==> config.mk <==
export PLATFORM = ihp-sg13g2
export DESIGN_NAME = baud_gen_frac
export DESIGN_NICKNAME = d
export VERILOG_FILES = /design/src/rtl/baud_gen_frac_pkg.sv /design/src/rtl/baud_gen_frac_prescaler.sv /design/src/rtl/baud_gen_frac.sv
export SDC_FILE = /design/constraint.sdc
export NUM_CORES = 1
export LEC_CHECK = 0
export ABC_AREA = 0
export BUFFER_PORTS_ARGS = -buffer_cell sg13g2_buf_2
export CORE_MARGIN = 35
export CORE_UTILIZATION = 65
export CTS_CLUSTER_SIZE = 4
export DETAILED_ROUTE_END_ITERATION = 8
export PLACE_DENSITY = 0.95
export SYNTH_ARGS = -nofsm -noshare
export SYNTH_HDL_FRONTEND = slang
export SYNTH_SLANG_ARGS = --single-unit
==> constraint.sdc <==
create_clock -name clk -period 5.15 [get_ports clk]
set_input_delay 0.515 -clock clk [delete_from_list [all_inputs] [get_ports clk]]
set_output_delay 0.515 -clock clk [all_outputs]
set_load 0.02 [all_outputs]
==> src/rtl/baud_gen_frac_pkg.sv <==
// Shared defaults for the fractional baud generator: oversample ratio,
// CSR field widths and the post-reset divisor (50 MHz -> 115200 baud x16).
package baud_gen_frac_pkg;
    localparam int OVERSAMPLE_DEF = 16;
    localparam int DIV_W_DEF      = 16;
    localparam int FRAC_W_DEF     = 4;
    localparam int DEF_DIV_INT    = 27;
    localparam int DEF_DIV_FRAC   = 2;
endpackage

==> src/rtl/baud_gen_frac_prescaler.sv <==
// Fractional prescaler: integer clock counter plus a fractional accumulator whose
// carry stretches one period by a clock. Owns the shadow/active divisor pair.
module baud_gen_frac_prescaler #(
    parameter int DIV_W        = 16,
    parameter int FRAC_W       = 4,
    parameter int DEF_DIV_INT  = 27,
    parameter int DEF_DIV_FRAC = 2
) (
    input  logic              clk_i,
    input  logic              reset_i,
    input  logic              enable_i,
    input  logic              resync_i,
    input  logic              div_load_i,
    input  logic [DIV_W-1:0]  div_int_i,
    input  logic [FRAC_W-1:0] div_frac_i,
    output logic              wrap_o,
    output logic              tick_o,
    output logic              cfg_err_o
);
    logic [DIV_W:0]    cnt_q, cnt_d;
    logic [FRAC_W-1:0] acc_q, acc_d;
    logic [DIV_W-1:0]  sh_int_q, sh_int_d, act_int_q, act_int_d;
    logic [FRAC_W-1:0] sh_frac_q, sh_frac_d, act_frac_q, act_frac_d;
    logic              pend_q, pend_d;
    logic              tick_q, tick_d;

    logic [FRAC_W:0]   sum;
    logic [DIV_W-1:0]  int_eff;
    logic [DIV_W:0]    period_m1;
    logic              wrap;
    logic              apply;

    always_comb begin
        int_eff   = (act_int_q == '0) ? DIV_W'(1) : act_int_q;
        sum       = {1'b0, acc_q} + {1'b0, act_frac_q};
        period_m1 = {1'b0, int_eff} + (DIV_W+1)'(sum[FRAC_W]) - (DIV_W+1)'(1);
        // >= rather than == so a shorter divisor applied while stopped cannot strand cnt
        wrap      = enable_i && !resync_i && (cnt_q >= period_m1);
        apply     = (pend_q || div_load_i) && (resync_i || wrap || !enable_i);

        cnt_d      = cnt_q;
        acc_d      = acc_q;
        tick_d     = 1'b0;
        sh_int_d   = sh_int_q;
        sh_frac_d  = sh_frac_q;
        act_int_d  = act_int_q;
        act_frac_d = act_frac_q;
        pend_d     = pend_q || div_load_i;

        if (div_load_i) begin
            sh_int_d  = div_int_i;
            sh_frac_d = div_frac_i;
        end
        // A strobe coincident with the switch point bypasses the shadow
        if (apply) begin
            act_int_d  = div_load_i ? div_int_i  : sh_int_q;
            act_frac_d = div_load_i ? div_frac_i : sh_frac_q;
            pend_d     = 1'b0;
        end

        if (resync_i) begin
            cnt_d = '0;
            acc_d = '0;
        end else if (enable_i) begin
            if (wrap) begin
                cnt_d  = '0;
                acc_d  = sum[FRAC_W-1:0];
                tick_d = 1'b1;
            end else begin
                cnt_d = cnt_q + (DIV_W+1)'(1);
            end
        end
    end

    always_ff @(posedge clk_i) begin
        if (reset_i) begin
            cnt_q      <= '0;
            acc_q      <= '0;
            sh_int_q   <= DIV_W'(DEF_DIV_INT);
            sh_frac_q  <= FRAC_W'(DEF_DIV_FRAC);
            act_int_q  <= DIV_W'(DEF_DIV_INT);
            act_frac_q <= FRAC_W'(DEF_DIV_FRAC);
            pend_q     <= 1'b0;
            tick_q     <= 1'b0;
        end else begin
            cnt_q      <= cnt_d;
            acc_q      <= acc_d;
            sh_int_q   <= sh_int_d;
            sh_frac_q  <= sh_frac_d;
            act_int_q  <= act_int_d;
            act_frac_q <= act_frac_d;
            pend_q     <= pend_d;
            tick_q     <= tick_d;
        end
    end

    assign wrap_o    = wrap;
    assign tick_o    = tick_q;
    assign cfg_err_o = (act_int_q == '0);
endmodule

==> src/rtl/baud_gen_frac.sv <==
// UART baud generator top: counts oversample ticks into bit phase and decodes
// the registered mid-bit and end-of-bit strobes alongside the oversample tick.
module baud_gen_frac
    import baud_gen_frac_pkg::*;
#(
    parameter int OVERSAMPLE   = OVERSAMPLE_DEF,
    parameter int DIV_W        = DIV_W_DEF,
    parameter int FRAC_W       = FRAC_W_DEF,
    parameter int DEF_DIV_INT  = baud_gen_frac_pkg::DEF_DIV_INT,
    parameter int DEF_DIV_FRAC = baud_gen_frac_pkg::DEF_DIV_FRAC
) (
    input  logic              clk,
    input  logic              reset,
    input  logic              enable,
    input  logic [DIV_W-1:0]  div_int,
    input  logic [FRAC_W-1:0] div_frac,
    input  logic              div_load,
    input  logic              resync,
    output logic              oversample_tick,
    output logic              mid_tick,
    output logic              bit_tick,
    output logic              cfg_err
);
    localparam int OS_W = $clog2(OVERSAMPLE);

    logic            wrap;
    logic [OS_W-1:0] os_cnt_q, os_cnt_d, os_next;
    logic            mid_q, mid_d;
    logic            bit_q, bit_d;

    baud_gen_frac_prescaler #(
        .DIV_W        (DIV_W),
        .FRAC_W       (FRAC_W),
        .DEF_DIV_INT  (DEF_DIV_INT),
        .DEF_DIV_FRAC (DEF_DIV_FRAC)
    ) u_prescaler (
        .clk_i      (clk),
        .reset_i    (reset),
        .enable_i   (enable),
        .resync_i   (resync),
        .div_load_i (div_load),
        .div_int_i  (div_int),
        .div_frac_i (div_frac),
        .wrap_o     (wrap),
        .tick_o     (oversample_tick),
        .cfg_err_o  (cfg_err)
    );

    // Decode from the post-wrap count so mid/bit land on the same edge as the tick
    always_comb begin
        os_next  = (os_cnt_q == OS_W'(OVERSAMPLE - 1)) ? '0 : os_cnt_q + OS_W'(1);
        os_cnt_d = os_cnt_q;
        mid_d    = 1'b0;
        bit_d    = 1'b0;
        if (resync) begin
            os_cnt_d = '0;
        end else if (wrap) begin
            os_cnt_d = os_next;
            mid_d    = (os_next == OS_W'(OVERSAMPLE / 2));
            bit_d    = (os_next == '0);
        end
    end

    always_ff @(posedge clk) begin
        if (reset) begin
            os_cnt_q <= '0;
            mid_q    <= 1'b0;
            bit_q    <= 1'b0;
        end else begin
            os_cnt_q <= os_cnt_d;
            mid_q    <= mid_d;
            bit_q    <= bit_d;
        end
    end

    assign mid_tick = mid_q;
    assign bit_tick = bit_q;
endmodule

==> out/results.tsv, run 1 <==
stage	metric	value	unit
status	outcome	complete, but fails checks	
status	failing checks	fanout limit	
routing	DRT Pass-1 Iters	4	
clocking	post-cts resize count	0	
die	die width	176	um
sta	fin crit share	63.0	%
routing	Routed Metal2 length	7.47	mm
sta	setup_tns	0	ps
sta	crit path time final	3250	ps
cells_and_area	FF+latch area	3380	um^2
logic_synthesis	Synth area leaders	dfrbpq_1, mux2_1, nor2_1	
routing	DRC	0	
logic_synthesis	Post-synth top cells	dfrbpq_1, nor2_1, nand2_1, a21oi_1, inv_1	
sta	Clock Skews	9.70	ps
place	Place WS	2060	ps
die	die height	176	um
sta	fmax	308	MHz
logic_synthesis	largest area contributor in the netlist	dfrbpq_1	
clocking	Clock Path Buffers	2	
clocking	total CTS buffers	17	
die	row cnt	27	
cells_and_area	nets	600	
run	maxcap violations	0	
power	pwr dens	146	nW/um^2
die	DIE AREA	31100	um^2
clocking	root buf cell	buf_4	
sta	Tightest Pin Transition	402	ps
cells_and_area	area used by multi-input combinational logic	3440	um^2
clocking	Reg clk slew, reported paths	30	ps
critical_path	CP Max Fanout	8	
cells_and_area	Ant. Diodes	0	
sta	setup violators final	0	
grt	vias in the first global route	3292	
logic_synthesis	most frequent cell after synthesis	dfrbpq_1	
critical_path	Worst setup EP type	register	
routing	Metal4 wire length	577	um
routing	Via density	5.99	
worst_hold_path	Hold WC Path Type	reg -> reg	
grt	largest net degree at the start of global routing	17	
power	Max VDD drop	0.00192	V
clocking	TritonCTS clock tree	done	
critical_path	CP Data Arrival Time	3460	ps
logic_synthesis	sequential area share after synthesis	46.1	%
routing	final antenna-violating net count	0	
sta	final worst slack	1900	ps
clocking	Clock Latency Late Sink	340	ps
grt	first-pass GRT wire length	21.1	mm
die	I/O Pins	29	
logic_synthesis	Netlist cell types	30	
sta	Slew Viols, Final	0	
sta	Final Hold Fails	0	
sta	RSZ-0062 raised after global routing	no	
logic_synthesis	Synth Register Bits	69	
die	initial core utilization	67.7	%
die	Core Region	10800	um^2
grt	initial antenna violation count	0	
cells_and_area	P&R area growth vs syn	14.1	%
place	I/O Buffers	28	
clocking	CTS H-tree depth	4	
routing	via count	3498	
clocking	Post-CTS Setup Repair Bufs	0	
routing	DRT Wirelength	13.2	mm
logic_synthesis	Avg Synthesized Cell Area	15.6	um^2
sta	Worst slew margin	84.0	%
logic_synthesis	area share of the largest cell type after synthesis	46.1	%
logic_synthesis	Yosys warning total	1	
critical_path	CP Data Required Time	5360	ps
grt	Overflow after GRT	0	
routing	mean routed wirelength per cell	22.7	um
logic_synthesis	Post-Synthesis Cells	471	
cells_and_area	share of post-route cells with drive strength above 1	8.73	%
grt	global-route usage over all layers	5.82	%
die	tap cells	0	
power	static leakage	206	nW
place	GP Congestion	0.492	
clocking	cts hold-fix bufs	0	
sta	max-fanout violation count	1	
routing	DR WL Metal3	5.18	mm
logic_synthesis	main flop type after synthesis	dfrbpq_1	
clocking	CTS Sinks	69	
place	DP HPWL	10.1	mm
cells_and_area	fillers	422	
routing	Iter 0 DRT Violations	166	
critical_path	crit path kind	reg -> reg	
critical_path	crit start category	register	
logic_synthesis	cell area after synthesis	7330	um^2
-- metrics by stage --
step                util, %  instances  hold WS, ps  cell area, um^2  total power, mW
global placement       73.1        556          278             7910            0.826
global route           77.3        584          322             8360             1.26
floorplan                 -        539          270             7830            0.813
finish                 77.3        584          313             8360             1.22
detailed placement     73.1        556          300             7910            0.830
CTS                    77.3        584          310             8360             1.22
-- final cells by class --
class	instances	share of cell area (%)
clock buffer	17	4.69
clock inverter	11	0.716
timing repair buffer	52	5.12
sequential	69	40.4
tie	69	5.99
multi-input combinational	336	41.1
inverter	30	1.95
-- state kept, by name, indices dropped and copies added, names as in the netlist, 4 cells and up --
name / count
u_prescaler.sh_int_q: 16
u_prescaler.act_int_q: 16
u_prescaler.cnt_q: 17
u_prescaler.acc_q: 4
u_prescaler.act_frac_q: 4
os_cnt_q: 4
u_prescaler.sh_frac_q: 4
-- metal layers --
metal,share of wire [%],track usage (%),vias to the layer above
Metal1,-,-,1785
Metal2,56,15.7,1580
Metal3,39,8.26,133
Metal4,4.4,0.0847,0
Metal5,0,0,-
-- logic make-up after synthesis --
kind of cell	Yosys count	synth area share (%)
AND/OR/NAND/NOR	211	25.0
AO/OA/AOI/OAI	74	10.6
flip-flops	69	46.1
buffers and inverters	65	6.90
other	1	0.0990
XOR/XNOR	26	5.15
multiplexers	25	6.19
-- worst max-delay path: stages (launching register included) --
cell      delay [ps]
dfrbpq_1         230
nor2_1           120
o21ai_1          160
a221oi_1         370
buf_1            220
buf_1            170
nand4_1          170
xnor2_1          150
a22oi_1          120
nor2_1            50
nor4_1           290
a21oi_2          180
o21ai_1          370
buf_1            300
mux2_1           220
-- layout by cell type (no fill, tap or decap), types with 10 or more instances in the layout --
| cell | count |
|---|---|
| nand2b_1 | 25 |
| o21ai_1 | 17 |
| xnor2_1 | 20 |
| nor2b_1 | 10 |
| nand2_1 | 45 |
| inv_1 | 41 |
| and2_1 | 10 |
| buf_1 | 24 |
| nand4_1 | 12 |
| mux2_1 | 25 |
| buf_8 | 16 |
| dfrbpq_1 | 69 |
| a21oi_1 | 32 |
| nor2_1 | 57 |
| a221oi_1 | 10 |
| buf_2 | 28 |
| nand3_1 | 21 |
| tiehi | 69 |
-- report_power, final --
part,switching [mW],internal [mW],total [mW]
clock network,0.154,0.240,0.395
registers,0.00885,0.740,0.749
logic,0.0457,0.0325,0.0782
total,0.209,1.01,1.22
-- final timing paths --
kind              slack (ps)  cells past startpoint                       end                       from
setup / recovery        1900                     14  u_prescaler.act_int_q[4]  u_prescaler.act_frac_q[1]
hold / removal           310                      2                  bit_tick                os_cnt_q[3]
setup reg to reg        1900                     14  u_prescaler.act_int_q[4]  u_prescaler.act_frac_q[1]
hold reg to reg          310                      2                  bit_tick                os_cnt_q[3]
(Power assumes the default switching activity.)
==> inputs of run 2 (changes only) <==
--- a/config.mk
+++ b/config.mk
@@ -8,10 +8,10 @@
 export ABC_AREA = 0
 export BUFFER_PORTS_ARGS = -buffer_cell sg13g2_buf_2
 export CORE_MARGIN = 35
-export CORE_UTILIZATION = 65
+export CORE_UTILIZATION = 55
 export CTS_CLUSTER_SIZE = 4
 export DETAILED_ROUTE_END_ITERATION = 8
-export PLACE_DENSITY = 0.95
+export PLACE_DENSITY = 0.87
 export SYNTH_ARGS = -nofsm -noshare
 export SYNTH_HDL_FRONTEND = slang
 export SYNTH_SLANG_ARGS = --single-unit
==> constraint.sdc (replaced) <==
create_clock -name clk -period 2.7 [get_ports clk]
set_input_delay 0.27 -clock clk [delete_from_list [all_inputs] [get_ports clk]]
set_output_delay 0.27 -clock clk [all_outputs]
set_load 0.02 [all_outputs]
==> out/results.tsv, run 2 (synthesis gave the netlist of run 1 again) <==
stage	metric	value	unit	change
cells_and_area	Design Area, Final	8550	um^2	was 8360 um^2
sta	Clock Skews	10.9	ps	was 9.70 ps
sta	setup violators final	0		unchanged
critical_path	critical path cell sequence	nor2_1 > o21ai_1 > a221oi_1 > buf_2 > buf_1 > buf_1 > nand3_1 > a221oi_1 > nand4_1 > nor3_1 > o21ai_1 > buf_1 > a21oi_2 > buf_1 > nand3_1 > mux2_1		was nor2_1 > o21ai_1 > a221oi_1 > buf_1 > buf_1 > nand4_1 > xnor2_1 > a22oi_1 > nor2_1 > nor4_1 > a21oi_2 > o21ai_1 > buf_1 > mux2_1
die	I/O Pins	29		unchanged
power	Switching Share	16.8	%	was 17.1%
power	combinational share of power	6.5	%	was 6.4%
critical_path	Worst R2R Path Depth	16		was 14
cells_and_area	Final Non-Filler Cells	605		was 584
worst_hold_path	worst hold endpoint	u_prescaler.sh_int_q[12]		was bit_tick
die	initial core utilization	58.1	%	was 67.7%
critical_path	Crit path largest cell delay	230	ps	was 370 ps
cells_and_area	P&R area growth vs syn	16.6	%	was 14.1%
place	GP Congestion	0.484		was 0.492
place	I/O Buffers	28		unchanged
sta	Slew Viols, Final	0		unchanged
power	Pint	1.93	mW	was 1.01 mW
power	Clock power frac	32.1	%	was 32.3%
cells_and_area	largest register by flop count	u_prescaler.cnt_q		unchanged
run	maxcap violations	0		unchanged
critical_path	setup slack, reg-to-reg	180	ps	was 1900 ps
cells_and_area	nets	621		was 600
clocking	Reg clk slew, reported paths	30	ps	about the same
critical_path	r2r startpoint	u_prescaler.act_frac_q[1]		unchanged
routing	Iter 0 DRT Violations	154		was 166
critical_path	Worst setup EP type	register		unchanged
grt	first-pass GRT wire length	20.2	mm	was 21.1 mm
sta	crit path time final	2520	ps	was 3250 ps
cells_and_area	utilization after layout	67.7	%	was 77.3%
place	DP Area	7970	um^2	was 7910 um^2
power	Max VDD drop	0.00285	V	was 0.00192 V
critical_path	RR Endpoint	os_cnt_q[2]		was u_prescaler.act_int_q[4]
cells_and_area	share of post-route cells with drive strength above 1	9.59	%	was 8.73%
routing	final antenna-violating net count	0		unchanged
critical_path	Critical-path top delay cell	a221oi_1		unchanged
grt	Overflow after GRT	0		unchanged
cells_and_area	highest-count cells in the layout ignoring fill and taps	dfrbpq_1, tiehi, nor2_1		unchanged
clocking	Clock Path Buffers	2		unchanged
die	tap cells	0		unchanged
die	row cnt	29		was 27
critical_path	crit path kind	reg -> reg		unchanged
power	pwr dens	272	nW/um^2	was 146 nW/um^2
clocking	total CTS buffers	17		unchanged
routing	Via density	5.72		was 5.99
power	static leakage	294	nW	was 206 nW
grt	vias in the first global route	3367		was 3292
worst_hold_path	worst hold path depth	3		was 2
sta	fmax	397	MHz	was 308 MHz
clocking	cts hold-fix bufs	0		unchanged
place	Placed Cells	563		was 556
routing	DRT Pass-1 Iters	5		was 4
routing	DRT Wirelength	12.6	mm	was 13.2 mm
clocking	Clock Latency Late Sink	330	ps	was 340 ps
worst_hold_path	HP Start	div_int[12]		was os_cnt_q[3]
cells_and_area	top flop regs	u_prescaler.cnt_q (17), u_prescaler.act_int_q (16), u_prescaler.sh_int_q (16)		unchanged
die	die width	185	um	was 176 um
sta	Final Hold Fails	0		unchanged
sta	fin crit share	93.2	%	was 63.0%
critical_path	most frequent cell on the critical path	buf_1		unchanged
routing	DRC	0		unchanged
routing	via count	3461		was 3498
cells_and_area	Ant. Diodes	0		unchanged
status	outcome	complete, but fails checks		unchanged
die	DIE AREA	34400	um^2	was 31100 um^2
clocking	TritonCTS clock tree	done		unchanged
critical_path	CP Max Fanout	6		was 8
grt	global-route usage over all layers	4.98	%	was 5.82%
place	DP HPWL	9.83	mm	was 10.1 mm
cells_and_area	max FFs per register	17		unchanged
die	die height	185	um	was 176 um
grt	initial antenna violation count	0		unchanged
power	Tot Pwr	2.33	mW	was 1.22 mW
grt	largest net degree at the start of global routing	17		unchanged
critical_path	CP Data Required Time	2910	ps	was 5360 ps
sta	Worst slew margin	88.1	%	was 84.0%
power	Seq pwr share	61.4	%	was 61.3%
sta	Tightest Pin Transition	299	ps	was 402 ps
power	Net Switching	392	uW	was 209 uW
clocking	CTS H-tree depth	4		unchanged
status	failing checks	fanout limit		unchanged
clocking	root buf cell	buf_4		unchanged
critical_path	Setup crit start	u_prescaler.act_frac_q[1]		unchanged
sta	WHS	138	ps	was 313 ps
routing	mean routed wirelength per cell	20.8	um	was 22.7 um
worst_hold_path	Hold WC Path Type	in -> reg		was reg -> reg
clocking	CTS Sinks	69		unchanged
critical_path	crit start category	register		unchanged
sta	max-fanout violation count	1		unchanged
critical_path	CP Data Arrival Time	2730	ps	was 3460 ps
die	Core Region	12600	um^2	was 10800 um^2
sta	RSZ-0062 raised after global routing	yes		was no
==> run 2: cell types whose count changed in the layout (fill, tap and decap cells not counted) <==
cell      delta
buf_4        +2
nor4_2       +1
buf_2        +3
nand2b_1     -1
nor4_1       -1
nand2b_2     +1
buf_1       +16
==> run 2: timing repair <==
| item | in CTS | in global routing |
|---|---|---|
| gates resized for setup | 0 | 6 |
| setup buffers | 0 | 14 |
| setup endpoints to repair | 0 | 30 |
==> run 2: how the worst max path moves through the flow <==
| stage | end | slack [ps] | cells after the start |
|---|---|---|---|
| final | os_cnt_q[2] | 180 | 16 |
| after global routing | os_cnt_q[2] | -20 | 16 |
| after CTS | u_prescaler.act_int_q[4] | 110 | 15 |
| after detailed placement | u_prescaler.act_int_q[4] | 130 | 15 |
| after global placement | u_prescaler.act_int_q[10] | 240 | 14 |
| after floorplan | u_prescaler.act_int_q[0] | 460 | 15 |
==> run 2: stage by stage <==
stage               setup slack, ps  setup TNS, ps
floorplan                       456              0
global placement                244              0
detailed placement              131              0
CTS                             108              0
global route                  -24.4          -27.5
finish                          183              0
==> run 2: area by class of cell <==
| type | instances | area, um^2 |
|---|---|---|
| tie cells | 69 | 501 |
| inverters | 30 | 163 |
| multi-input cells | 336 | 3460 |
| repair buffers | 73 | 601 |
| fillers | 636 | 4080 |
| clock buffers | 17 | 392 |
| flip-flops and latches | 69 | 3380 |
| clock inverters | 11 | 59.9 |
==> run 2: critical path, delay by kind of cell, from the launching register on <==
kind / cells / cell delay (ps)
muxes: 1 / 150
and+or+nand+nor: 5 / 680
AOI/OAI and AO/OA: 5 / 760
buffers and inverters: 5 / 580
DFF: 1 / 210
==> run 2: power by group through the flow <==
stage                     sequential, mW  combinational (mW)  clock, mW
final                               1.43               0.152      0.747
after global routing                1.43               0.168      0.813
after CTS                           1.43               0.146      0.766
after detailed placement            1.44               0.145          0
after global placement              1.44               0.141          0
after floorplan                     1.43               0.118          0
==> run 2: metal layers <==
metal   wire length [um]  vias up  global-route usage (%)
Metal5                27        -                       0
Metal4               724        2                  0.0641
Metal3              5090      137                    7.52
Metal2              6770     1493                    12.9
Metal1                 -     1829                       -
==> inputs of run 3 (changes only) <==
--- a/config.mk
+++ b/config.mk
@@ -7,6 +7,7 @@
 export LEC_CHECK = 0
 export ABC_AREA = 0
 export BUFFER_PORTS_ARGS = -buffer_cell sg13g2_buf_2
+export CORE_ASPECT_RATIO = 0.7
 export CORE_MARGIN = 35
 export CORE_UTILIZATION = 55
 export CTS_CLUSTER_SIZE = 4
==> out/results.tsv, run 3 (synthesis gave the netlist of run 1 again) <==
stage	metric	value	unit	change
critical_path	Crit path largest cell delay	240	ps	was 230 ps
critical_path	RR Endpoint	u_prescaler.act_int_q[8]		was os_cnt_q[2]
routing	DRT Pass-1 Iters	4		was 5
worst_hold_path	worst hold endpoint	u_prescaler.sh_frac_q[0]		was u_prescaler.sh_int_q[12]
routing	via count	3373		was 3461
critical_path	Worst R2R Path Depth	15		was 16
place	I/O Buffers	28		unchanged
cells_and_area	FF+latch area	3380	um^2	unchanged
sta	Clock Skews	10.6	ps	was 10.9 ps
place	GP Congestion	0.505		was 0.484
cells_and_area	largest register by flop count	u_prescaler.cnt_q		unchanged
routing	Metal4 wire length	619	um	was 724 um
routing	mean routed wirelength per cell	22.2	um	was 20.8 um
run	maxcap violations	0		unchanged
grt	first-pass GRT wire length	21.0	mm	was 20.2 mm
cells_and_area	nets	609		was 621
critical_path	Critical-path top delay cell	nor4_2		was a221oi_1
power	Tot Pwr	2.33	mW	about the same
power	pwr dens	274	nW/um^2	was 272 nW/um^2
routing	DRC	0		unchanged
worst_hold_path	worst hold path depth	2		was 3
cells_and_area	area used by multi-input combinational logic	3460	um^2	unchanged
sta	crit path time final	2560	ps	was 2520 ps
worst_hold_path	Hold WC Path Type	in -> reg		unchanged
sta	fmax	390	MHz	was 397 MHz
critical_path	CP Data Required Time	2920	ps	was 2910 ps
routing	Iter 0 DRT Violations	177		was 154
sta	Slew Viols, Final	0		unchanged
critical_path	CP Max Fanout	8		was 6
critical_path	most frequent cell on the critical path	o21ai_1		was buf_1
critical_path	setup slack, reg-to-reg	140	ps	was 180 ps
sta	setup_tns	0	ps	unchanged
clocking	TritonCTS clock tree	done		unchanged
die	I/O Pins	29		unchanged
clocking	total CTS buffers	17		unchanged
power	static leakage	288	nW	was 294 nW
sta	Final Hold Fails	0		unchanged
cells_and_area	P&R area growth vs syn	15.6	%	was 16.6%
cells_and_area	max FFs per register	17		unchanged
status	outcome	complete, but fails checks		unchanged
routing	DR WL Metal3	5.72	mm	was 5.09 mm
critical_path	CP Data Arrival Time	2780	ps	was 2730 ps
cells_and_area	Final Non-Filler Cells	593		was 605
clocking	Clock Path Buffers	2		unchanged
routing	DRT Wirelength	13.2	mm	was 12.6 mm
critical_path	critical path cell sequence	nor4_2 > and3_1 > a21oi_2 > buf_2 > buf_1 > nand3_1 > xnor2_1 > nor2_1 > o21ai_1 > o21ai_1 > a21oi_2 > o21ai_1 > buf_2 > buf_4 > mux2_1		was nor2_1 > o21ai_1 > a221oi_1 > buf_2 > buf_1 > buf_1 > nand3_1 > a221oi_1 > nand4_1 > nor3_1 > o21ai_1 > buf_1 > a21oi_2 > buf_1 > nand3_1 > mux2_1
critical_path	crit start category	register		unchanged
sta	WHS	133	ps	was 138 ps
sta	max-fanout violation count	1		unchanged
cells_and_area	Ant. Diodes	0		unchanged
die	Core Region	12500	um^2	was 12600 um^2
critical_path	crit path kind	reg -> reg		unchanged
sta	Tightest Pin Transition	279	ps	was 299 ps
grt	Overflow after GRT	0		unchanged
clocking	CTS H-tree depth	4		unchanged
die	DIE AREA	34700	um^2	was 34400 um^2
die	tap cells	0		unchanged
clocking	root buf cell	buf_4		unchanged
cells_and_area	top flop regs	u_prescaler.cnt_q (17), u_prescaler.act_int_q (16), u_prescaler.sh_int_q (16)		unchanged
grt	vias in the first global route	3400		was 3367
grt	largest net degree at the start of global routing	17		unchanged
critical_path	Worst setup EP type	register		unchanged
die	row cnt	24		was 29
die	die height	167	um	was 185 um
place	Placed Cells	562		was 563
grt	global-route usage over all layers	5.16	%	was 4.98%
die	die width	208	um	was 185 um
clocking	Clock Latency Late Sink	340	ps	was 330 ps
routing	Routed Metal2 length	6.78	mm	was 6.77 mm
power	Max VDD drop	0.00442	V	was 0.00285 V
grt	initial antenna violation count	0		unchanged
clocking	CTS Sinks	69		unchanged
sta	setup violators final	0		unchanged
routing	Via density	5.69		was 5.72
status	failing checks	fanout limit		unchanged
die	initial core utilization	58.7	%	was 58.1%
cells_and_area	share of post-route cells with drive strength above 1	9.95	%	was 9.59%
clocking	Reg clk slew, reported paths	30	ps	about the same
cells_and_area	highest-count cells in the layout ignoring fill and taps	dfrbpq_1, tiehi, nor2_1		unchanged
sta	Worst slew margin	88.9	%	was 88.1%
place	DP HPWL	10.3	mm	was 9.83 mm
sta	fin crit share	94.9	%	was 93.2%
cells_and_area	fillers	637		was 636
routing	final antenna-violating net count	0		unchanged
critical_path	r2r startpoint	u_prescaler.act_int_q[1]		was u_prescaler.act_frac_q[1]
clocking	cts hold-fix bufs	0		unchanged
worst_hold_path	HP Start	reset		was div_int[12]
## run 3: changes by cell type in the layout (fill, tap and decap cells not counted), sizes merged
cell,change
buf,-12
## run 3: final cells by class
class | count | share of cell area (%)
sequential | 69 | 39.9
multi-input combinational | 336 | 40.8
clock buffer | 17 | 4.62
tie | 69 | 5.91
clock inverter | 11 | 0.706
inverter | 30 | 1.93
timing repair buffer | 61 | 6.19
## run 3: stage by stage
step / cell area [um^2] / worst slack, ps / utilization, %
2_1_floorplan: 7830 / 456 / -
3_3_place_gp: 7970 / 119 / 63.8
3_5_place_dp: 7970 / 50.1 / 63.8
4_1_cts: 8430 / 21.1 / 67.4
5_1_grt: 8480 / -1.42 / 67.8
6_report: 8480 / 137 / 67.8
## run 3: worst max-delay path by stage
stage                         startpoint                       end  slack, ps  cells past startpoint
6_report        u_prescaler.act_int_q[1]  u_prescaler.act_int_q[8]        140                     15
5_1_grt         u_prescaler.act_int_q[1]               os_cnt_q[3]         -1                     13
4_1_cts         u_prescaler.act_int_q[1]  u_prescaler.act_int_q[8]         20                     15
3_5_place_dp    u_prescaler.act_int_q[1]  u_prescaler.act_int_q[8]         50                     15
3_3_place_gp   u_prescaler.act_frac_q[1]  u_prescaler.act_int_q[4]        120                     15
2_1_floorplan   u_prescaler.act_int_q[1]  u_prescaler.act_int_q[0]        460                     15
## run 3: power by group
part	internal [mW]	total (mW)	switching, mW
clock network	0.458	0.743	0.285
registers	1.41	1.43	0.0164
logic	0.0661	0.154	0.0882
## run 3: repair_timing
action	CTS	global route
resized for setup	0	7
setup buffers	0	3
endpoints found under the setup margin	0	38
## run 3: critical path: cells and delay by family (launching register included)
kind / cells / cell delay [ps]
buf+inv: 4 / 590
mux: 1 / 170
compound gates: 5 / 690
simple gates: 4 / 670
flops: 1 / 230
xor+xnor: 1 / 90
## run 3: routing by layer
metal | up-vias | global-route usage (%) | part of all wire, %
Metal4 | 3 | 0.147 | 4.7
Metal5 | - | 0 | 0.36
Metal3 | 111 | 8.66 | 43
Metal2 | 1458 | 12.2 | 52
Metal1 | 1801 | - | -
